**src/rtl/round_timer_ctrl_if.sv**
```systemverilog
// Counter-side bus between round_timer_ctrl (master) and a flex counter (slave).
// The controller owns clear, enable and terminal value; the counter returns strobe and count.
interface round_timer_ctrl_if #(
  parameter int unsigned COUNTWIDTH = 10
);

  logic                  ctr_rst;
  logic                  enableCounter;
  logic [COUNTWIDTH-1:0] maxCount;
  logic                  strobe;
  logic [COUNTWIDTH-1:0] count;

  modport master (
    output ctr_rst,
    output enableCounter,
    output maxCount,
    input  strobe,
    input  count
  );

  modport slave (
    input  ctr_rst,
    input  enableCounter,
    input  maxCount,
    output strobe,
    output count
  );

endinterface

```
**src/rtl/round_timer_ctrl.sv**
```systemverilog
// Round timer: drives a flex counter and turns its strobes into ticks, elapsed count and done.
// Optional pause/hold support is built only when ROUNDTIMER_PAUSE_EN is defined.
module round_timer_ctrl #(
  parameter int unsigned COUNTSIZE  = 1024,
  parameter int unsigned COUNTWIDTH = $clog2(COUNTSIZE),
  parameter int unsigned ROUNDWIDTH = 8
) (
  input  logic                  clk,
  input  logic                  nRST,
  input  logic                  start,
  input  logic                  abort,
`ifdef ROUNDTIMER_PAUSE_EN
  input  logic                  pause,
`endif
  input  logic [COUNTWIDTH-1:0] period,
  input  logic [ROUNDWIDTH-1:0] rounds,
  output logic                  ctr_clk,
  round_timer_ctrl_if.master    ctr,
  output logic                  tick,
  output logic [ROUNDWIDTH-1:0] elapsed,
  output logic                  busy,
  output logic                  done
);

  typedef enum logic [2:0] {
    S_IDLE  = 3'd0,
    S_ARM   = 3'd1,
    S_RUN   = 3'd2,
    S_DONE  = 3'd3
`ifdef ROUNDTIMER_PAUSE_EN
    ,
    S_PAUSE = 3'd4
`endif
  } state_t;

  state_t                state_q;
  state_t                state_d;

  logic [ROUNDWIDTH-1:0] target_q;
  logic [COUNTWIDTH-1:0] max_q;
  logic [ROUNDWIDTH-1:0] elapsed_q;
  logic [ROUNDWIDTH-1:0] elapsed_inc;
  logic                  tick_q;
  logic                  done_q;
  logic                  busy_q;
  logic                  en_q;
  logic                  ctr_rst_q;

  logic                  load;
  logic                  clr_elapsed;
  logic                  inc_elapsed;

  assign elapsed_inc = elapsed_q + ROUNDWIDTH'(1);

  // State register
  always_ff @(posedge clk) begin
    if (nRST) begin
      state_q <= S_IDLE;
    end else begin
      state_q <= state_d;
    end
  end

  // Next-state and datapath controls; strobe only counts in RUN, abort outranks it
  always_comb begin
    state_d     = state_q;
    load        = 1'b0;
    clr_elapsed = 1'b0;
    inc_elapsed = 1'b0;
    unique case (state_q)
      S_IDLE: begin
        if (start) begin
          clr_elapsed = 1'b1;
          if (rounds != '0) begin
            load    = 1'b1;
            state_d = S_ARM;
          end else begin
            state_d = S_DONE;
          end
        end
      end
      S_ARM: begin
        state_d = S_RUN;
      end
`ifdef ROUNDTIMER_PAUSE_EN
      S_RUN: begin
        if (abort) begin
          state_d = S_IDLE;
        end else if (ctr.strobe) begin
          inc_elapsed = 1'b1;
          if (elapsed_inc == target_q) begin
            state_d = S_DONE;
          end else if (pause) begin
            state_d = S_PAUSE;
          end
        end else if (pause) begin
          state_d = S_PAUSE;
        end
      end
      S_PAUSE: begin
        if (abort) begin
          state_d = S_IDLE;
        end else if (!pause) begin
          state_d = S_RUN;
        end
      end
`else
      S_RUN: begin
        if (abort) begin
          state_d = S_IDLE;
        end else if (ctr.strobe) begin
          inc_elapsed = 1'b1;
          if (elapsed_inc == target_q) begin
            state_d = S_DONE;
          end
        end
      end
`endif
      S_DONE: begin
        state_d = S_IDLE;
      end
      default: begin
        state_d = S_IDLE;
      end
    endcase
  end

  // Registered outputs follow the next state so they line up with the state they describe
  always_ff @(posedge clk) begin
    if (nRST) begin
      target_q  <= '0;
      max_q     <= '0;
      elapsed_q <= '0;
      tick_q    <= 1'b0;
      done_q    <= 1'b0;
      busy_q    <= 1'b0;
      en_q      <= 1'b0;
      ctr_rst_q <= 1'b1;
    end else begin
      if (load) begin
        target_q <= rounds;
        max_q    <= period;
      end
      if (clr_elapsed) begin
        elapsed_q <= '0;
      end else if (inc_elapsed) begin
        elapsed_q <= elapsed_inc;
      end
      tick_q    <= inc_elapsed;
      done_q    <= (state_d == S_DONE);
      busy_q    <= (state_d != S_IDLE);
      en_q      <= (state_d == S_RUN);
      ctr_rst_q <= (state_d == S_ARM);
    end
  end

  // The counter also clears in the same cycle reset is requested
  assign ctr_clk           = clk;
  assign ctr.ctr_rst       = ctr_rst_q | nRST;
  assign ctr.enableCounter = en_q;
  assign ctr.maxCount      = max_q;

  assign tick    = tick_q;
  assign elapsed = elapsed_q;
  assign busy    = busy_q;
  assign done    = done_q;

  // Counter sanity: after ARM the count can never run past the terminal value while running
  a_count_in_range: assert property (
    @(posedge clk) disable iff (nRST)
    (state_q == S_RUN) |-> (ctr.count <= ctr.maxCount)
  );

endmodule

```
**src/flat_wrapper.sv**
```systemverilog
// flat-port wrapper written by rule: the top's interface ports become plain ports
module round_timer_ctrl_flat 
#(
  parameter int unsigned COUNTSIZE  = 1024,
  parameter int unsigned COUNTWIDTH = $clog2(COUNTSIZE),
  parameter int unsigned ROUNDWIDTH = 8
)
  (clk, nRST, start, abort, period, rounds, ctr_clk, tick, elapsed, busy, done, ctr_ctr_rst, ctr_enableCounter, ctr_maxCount, ctr_strobe, ctr_count);
  round_timer_ctrl_if #(.COUNTWIDTH(COUNTWIDTH)) ctr_i ();
  input  logic clk;
  input  logic nRST;
  input  logic start;
  input  logic abort;
  input  logic [COUNTWIDTH-1:0] period;
  input  logic [ROUNDWIDTH-1:0] rounds;
  output logic ctr_clk;
  output logic tick;
  output logic [ROUNDWIDTH-1:0] elapsed;
  output logic busy;
  output logic done;
  output wire logic [$bits(ctr_i.ctr_rst)-1:0] ctr_ctr_rst;
  output wire logic [$bits(ctr_i.enableCounter)-1:0] ctr_enableCounter;
  output wire logic [$bits(ctr_i.maxCount)-1:0] ctr_maxCount;
  input wire logic [$bits(ctr_i.strobe)-1:0] ctr_strobe;
  input wire logic [$bits(ctr_i.count)-1:0] ctr_count;
  assign ctr_ctr_rst = ctr_i.ctr_rst;
  assign ctr_enableCounter = ctr_i.enableCounter;
  assign ctr_maxCount = ctr_i.maxCount;
  assign ctr_i.strobe = ctr_strobe;
  assign ctr_i.count = ctr_count;
  round_timer_ctrl #(.COUNTSIZE(COUNTSIZE), .COUNTWIDTH(COUNTWIDTH), .ROUNDWIDTH(ROUNDWIDTH)) u_core (.clk(clk), .nRST(nRST), .start(start), .abort(abort), .period(period), .rounds(rounds), .ctr_clk(ctr_clk), .ctr(ctr_i), .tick(tick), .elapsed(elapsed), .busy(busy), .done(done));
endmodule
```
**config.mk**
```make
export PLATFORM = ihp-sg13g2
export DESIGN_NAME = round_timer_ctrl_flat
export DESIGN_NICKNAME = d
export VERILOG_FILES = /design/src/rtl/round_timer_ctrl_if.sv /design/src/rtl/round_timer_ctrl.sv /design/src/flat_wrapper.sv
export SDC_FILE = /design/constraint.sdc
export NUM_CORES = 1
export LEC_CHECK = 0
export BUFFER_PORTS_ARGS = -buffer_cell sg13g2_buf_4
export CELL_PAD_IN_SITES_DETAIL_PLACEMENT = 1
export CELL_PAD_IN_SITES_GLOBAL_PLACEMENT = 1
export CORE_MARGIN = 25
export CORE_UTILIZATION = 40
export CTS_BUF_LIST = sg13g2_buf_8
export DETAILED_ROUTE_END_ITERATION = 10
export GPL_TIMING_DRIVEN = 0
export PLACE_DENSITY_LB_ADDON = 0.1
export SYNTH_ARGS = -nofsm -noshare
export SYNTH_HDL_FRONTEND = slang
export SYNTH_SLANG_ARGS = --single-unit
```
**constraint.sdc**
```tcl
create_clock -name clk -period 3.3 [get_ports clk]
set_clock_uncertainty 0.1 [all_clocks]
set_input_delay 0.66 -clock clk [delete_from_list [all_inputs] [get_ports clk]]
set_output_delay 0.66 -clock clk [all_outputs]
set_load 0.01 [all_outputs]
```
After elaboration in Yosys (flattened, before gate mapping)
Cells that the tools add are included.
{"block": "word_totals", "ff_bits": 34, "input_bits": 33, "output_inout_bits": 24, "wordCells": 35}
{"block": "classes", "add_sub_neg": 1, "eq_ne": 6, "n_mux": 14, "bitwise": 1, "n_reduce_logical": 4}
{"cell": "$mux W3", "count": 4}
{"cell": "$eq A3 B2 Y1 const B", "count": 3}
{"cell": "$pmux W3 S3", "count": 1}
{"cell": "$add A8 B1 Y8 const B", "count": 1}
{"cell": "$eq A8 B8 Y1", "count": 1}
{"cell": "$mux W1", "count": 8}
{"cell": "$reduce_bool A8 Y1", "count": 1}
{"cell": "$eq A3 B1 Y1 const B", "count": 2}
{"cell": "$logic_not A3 Y1", "count": 1}
{"cell": "$reduce_bool A3 Y1", "count": 1}
{"cell": "$mux W2", "count": 1}
{"cell": "$reduce_or A2 Y1", "count": 1}
{"cell": "$or A1 B1 Y1", "count": 1}

Longest topological paths before layout
Gate-level depths: netlist (run 1).
{"block": "depth", "word_depth": 7, "depth_mapped": 8, "depth_no_buf": 6}

==> results of run 1 <==
-- stage by stage --
| step | utilization | worst slack, ns | power, W |
|---|---|---|---|
| 3_3_place_gp | 0.548 | 0.769 | 0.000701 |
| 4_1_cts | 0.599 | 0.626 | 0.00111 |
| 2_1_floorplan | - | 0.823 | 0.000647 |
| 5_1_grt | 0.599 | 0.612 | 0.00114 |
| 6_report | 0.599 | 0.634 | 0.00110 |
| 3_5_place_dp | 0.555 | 0.769 | 0.000706 |
-- path summary, 6_finish.rpt --
check / from / to / slack (ns) / cells past startpoint
worst max-delay path: clk / ctr_clk / 0.63 / 4
worst min register to register: u_core.ctr.maxCount[5] / u_core.ctr.maxCount[5] / 0.20 / 2
worst min-delay path: u_core.ctr.maxCount[5] / u_core.ctr.maxCount[5] / 0.20 / 2
worst max register to register: u_core.state_q[1] / u_core.ctr.maxCount[1] / 1.69 / 9
-- routing by layer --
| metal | global-route usage | up-vias |
|---|---|---|
| Metal1 | - | 778 |
| Metal2 | 0.114 | 499 |
| Metal3 | 0.0706 | 0 |
| Metal5 | 0 | - |
| Metal4 | 0 | 0 |
-- power by group --
| part | switching (W) | internal (W) |
|---|---|---|
| combinational | 0.0000474 | 0.0000562 |
| sequential | 0.00000706 | 0.000568 |
| clock | 0.000135 | 0.000287 |
| total | 0.000190 | 0.000911 |
-- cells by family (layout without fill, tap and decap cells) --
family,after synthesis,count (layout),share of synthesized area
flip-flops,33,33,0.523
XOR/XNOR,18,18,0.0845
AO/OA/AOI/OAI,26,26,0.0862
buffers and inverters,10,81,0.0563
AND/OR/NAND/NOR,88,88,0.248
other,1,33,0.00235
-- critical path: cells and delay by family --
kind | cells | cell delay (ns)
buffers and inverters | 4 | 0.25
-- layout by cell type (no fill, tap or decap), types with 8 or more instances in the layout --
cell type   n
a21oi_1    18
buf_1      11
buf_4      45
buf_8      16
dfrbpq_1   33
inv_1       8
nand2_1    31
nand2_2    10
nor2_1     17
tiehi      33
xnor2_1    11
-- flip-flops by register name (all words and copies together) (netlist names) --
signal                    count
u_core.tick                   1
u_core.target_q               8
u_core.busy                   1
u_core.state_q                2
u_core.ctr_rst_q              1
u_core.elapsed                8
u_core.ctr.enableCounter      1
u_core.ctr.maxCount          10
u_core.done                   1
-- final cells by class --
cell class                      count  area [µm²]
Multi-Input combinational cell    132        1300
Sequential cell                    33        1620
Tie cell                           33         240
Fill cell                         477        2910
Buffer                              9         169
Timing Repair Buffer               51         689
Clock buffer                       13         298
Inverter                            1        5.44
Clock inverter                      7        38.1
==> run_results.csv, run 1 <==
group,metric,value,unit
worst_setup_path,crit_fanout,2,
route,drt_first_iter_violations,33,
flow_run,drv_cap,0,
worst_setup_path,worstPathArrival,1.91,ns
floorplanning,start_util,0.426,
route,viasPerCell,4.58,
global_routing,grt_start_max_net_pins,9,
worst_setup_path,crit_chain,"buf_8 > buf_8 > buf_1 > buf_4",
global_routing,grt_pass1_vias,1395,
route,wl_metal2,3.40,mm
synth,synth-seq-area-share,0.523,
clock_tree,clkTransAtPathRegs,0.03,ns
synth,ys_ff_latch,33,
synth,yosysTopAreaCell,"dfrbpq_1",
final_layout,drive_gt1_frac,0.290,
worst_setup_path,cpPeakStageDelay,0.07,ns
synth,avgSynthCellArea,17.6,µm²
sta,drv_fanout,0,
placement,io_buffers,45,
final_layout,diodes,0,
route,drc_errors,0,
clock_tree,cts_tree,"done",
sta,timing.hold.ws,0.198,ns
sta,slew_headroom,0.900,
clock_tree,cts-resized-gates,0,
global_routing,grt_pass1_wl,9.13,mm
placement,gp_congestion,0.519,
final_layout,fin_nets,307,
route,ant_nets,0,
power,ir_drop,2.23,mV
placement,dpl.hpwl,4.87,mm
sta,tns,0,ns
worst_setup_path,end_kind,"primary output",
clock_tree,insertion_delay,0.23,ns
synth,netlist.area_leader.share,0.523,
final_layout,final_cell_area,0.00435,mm²
worst_setup_path,start_kind,"clock port",
final_layout,area_delta_synth_final,40.6,%
floorplanning,fp.dieH,138,µm
worst_setup_path,cpMaxStageDelayCell,"buf_4",
synth,syn-instance-count,176,
power,leakagePower,189,nW
synth,yosysUniqueCellTypes,30,
route,wl_metal3,2.50,mm
floorplanning,tap_cells,0,
clock_tree,cts_setup_buffers,0,
floorplanning,die_w,138,µm
floorplanning,io_pins,57,
placement,placed_cells,260,
sta,rsz0062_at_grt,"no",
synth,ys.warnings.count,1,
synth,syn_area,0.00309,mm²
floorplanning,core_area,0.00726,mm²
global_routing,overflow,0,
route,first_pass_iters,4,
clock_tree,ctsHoldBuffers,0,
route,wirelength,5.90,mm
final_layout,final_cells,279,
global_routing,grt.total_usage,0.0449,
placement,place_area,0.00403,mm²
synth,synth-main-ff-cell,"dfrbpq_1",
synth,yosys-top-cells-count,"33 x dfrbpq_1, 31 x nand2_1, 18 x a21oi_1",
outcome,outcome,"completed",
route,route.metal4.wl,0,µm
sta,setup_viol,0,
power,powerDensity,253,mW/mm²
route,top_layer,"Metal3",
synth,ys_top_cells_by_area,"dfrbpq_1 52%, nand2_1 7.3%, a21oi_1 5.3%",
worst_setup_path,criticalPathCategory,"clock port to primary output",
worst_setup_path,critPathMostFrequentCell,"buf_8",
worst_setup_path,critPathRequiredTime,2.54,ns
sta,tightestPinTransition,0.250,ns
sta,hold_violations,0,
worst_hold_path,hold_path_class,"flop to flop",
global_routing,antenna_found_initial,0,
floorplanning,design.die.area,0.0190,mm²
floorplanning,fp-row-count,22,
route,wl_per_cell,21.1,µm
sta,maxSlewViolCount,0,
route,vias,1277,
synth,post-synth-top-count-cell,"dfrbpq_1",
(Power assumes the default switching activity.)
==> run 2: changes to the inputs <==
Settings changed: CORE_UTILIZATION 40 to 38.
Clock period 3.3 ns to 2.4 ns, I/O delays scaled along.
==> run 2 against run 1 <==
Effect of this change: largest power group unchanged; critical path type unchanged; worst hold slack improved by 0.0032 ns; final cell count did not move; die area rose by 3.3%.
==> run_results.csv, run 2 (same netlist as run 1, synthesis figures left out) <==
group,metric,value,unit
sta,tightestPinTransition,0.288,ns
power,powerDensity,350,mW/mm²
final_layout,layout_common_cells,"45 x buf_4, 33 x dfrbpq_1, 33 x tiehi, 31 x nand2_1, 18 x a21oi_1",
sta,setup_viol,0,
placement,gp_congestion,0.537,
floorplanning,tap_cells,0,
worst_setup_path,worstPathArrival,1.46,ns
floorplanning,fp.dieH,140,µm
worst_setup_path,criticalPathCategory,"clock port to primary output",
worst_setup_path,critPathMostFrequentCell,"buf_8",
sta,rsz0062_at_grt,"no",
worst_setup_path,critPathRequiredTime,1.82,ns
route,wirelength,6.41,mm
clock_tree,cts_tree,"done",
floorplanning,die_w,140,µm
final_layout,largest_reg_flops,10,
worst_setup_path,crit_chain,"buf_8 > buf_8 > buf_1 > buf_4",
route,first_pass_iters,4,
worst_setup_path,crit_buf_inv,4,
placement,io_buffers,45,
route,ant_nets,0,
sta,drv_fanout,0,
global_routing,grt.total_usage,0.0490,
floorplanning,start_util,0.396,
clock_tree,ctsHoldBuffers,0,
floorplanning,fp-row-count,23,
placement,place_area,0.00403,mm²
worst_setup_path,cpPeakStageDelay,0.07,ns
worst_setup_path,end_kind,"primary output",
worst_setup_path,cpMaxStageDelayCell,"buf_4",
global_routing,grt_pass1_wl,10.2,mm
sta,maxSlewViolCount,0,
final_layout,layout_commonest_cell,"buf_4",
route,vias,1362,
floorplanning,io_pins,57,
route,viasPerCell,4.88,
flow_run,drv_cap,0,
final_layout,final_cell_area,0.00435,mm²
final_layout,drive_gt1_frac,0.290,
clock_tree,cts_setup_buffers,0,
global_routing,grt_pass1_vias,1498,
route,drc_errors,0,
route,wl_per_cell,23.0,µm
clock_tree,cts-resized-gates,0,
sta,layout_setup_ws,0.362,ns
power,ir_drop,4.43,mV
placement,dpl.hpwl,5.27,mm
sta,tns,0,ns
floorplanning,core_area,0.00780,mm²
outcome,outcome,"completed",
worst_setup_path,critPathTopFamily,"buffers and inverters",
global_routing,antenna_found_initial,0,
global_routing,grt_start_max_net_pins,9,
power,leakagePower,218,nW
final_layout,fin_nets,307,
placement,post-place-ws,0.322,ns
worst_hold_path,hold_path_class,"flop to flop",
clock_tree,insertion_delay,0.23,ns
global_routing,overflow,0,
clock_tree,clkTransAtPathRegs,0.03,ns
final_layout,finish.utilization,0.558,
final_layout,area_delta_synth_final,40.6,%
worst_setup_path,start_kind,"clock port",
worst_setup_path,crit_fanout,2,
route,drt_first_iter_violations,35,
sta,slew_headroom,0.885,
floorplanning,design.die.area,0.0197,mm²
sta,hold_violations,0,
final_layout,diodes,0,
-- run 2: layer usage --
layer   share of wire  wire length [µm]  global-route usage  up-vias
Metal4         0.0076                49                   0        0
Metal1              -                 -                   -      773
Metal5              0                 0                   0        -
Metal2           0.56              3610               0.130      582
Metal3           0.43              2750              0.0732        7
-- run 2: worst paths after layout --
path | slack [ns] | startpoint | end | cells after the start
setup / recovery | 0.36 | clk | ctr_clk | 4
hold / removal | 0.20 | u_core.ctr.maxCount[5] | u_core.ctr.maxCount[5] | 2
setup reg to reg | 0.75 | u_core.state_q[1] | u_core.ctr.maxCount[6] | 9
hold reg to reg | 0.20 | u_core.ctr.maxCount[5] | u_core.ctr.maxCount[5] | 2
-- run 2: area by class of cell --
type / count / area, µm²
flip-flops and latches: 33 / 1620
repair buffers: 51 / 689
multi-input cells: 132 / 1300
plain buffers: 9 / 169
clock inverters: 7 / 38.1
inverters: 1 / 5.44
fillers: 535 / 3450
tie cells: 33 / 240
clock buffers: 13 / 298
-- run 2: worst min-delay path, stage by stage, from the launching register on --
cell and delay [ns]:
dfrbpq_1 0.18, nand2_1 0.04, a21oi_1 0.05
-- run 2: per-stage QoR --
| stage | hold slack (ns) | total power [W] | cells |
|---|---|---|---|
| after floorplan | 0.185 | 0.000890 | 208 |
| final | 0.201 | 0.00152 | 279 |
| after global placement | 0.191 | 0.000966 | 253 |
| after detailed placement | 0.197 | 0.000974 | 260 |
| after CTS | 0.205 | 0.00154 | 279 |
| after global routing | 0.225 | 0.00158 | 279 |
-- run 2: power by group --
part,internal [W],switching [W]
Sequential,0.000781,0.0000104
Clock,0.000394,0.000192
Combinational,0.0000773,0.0000672
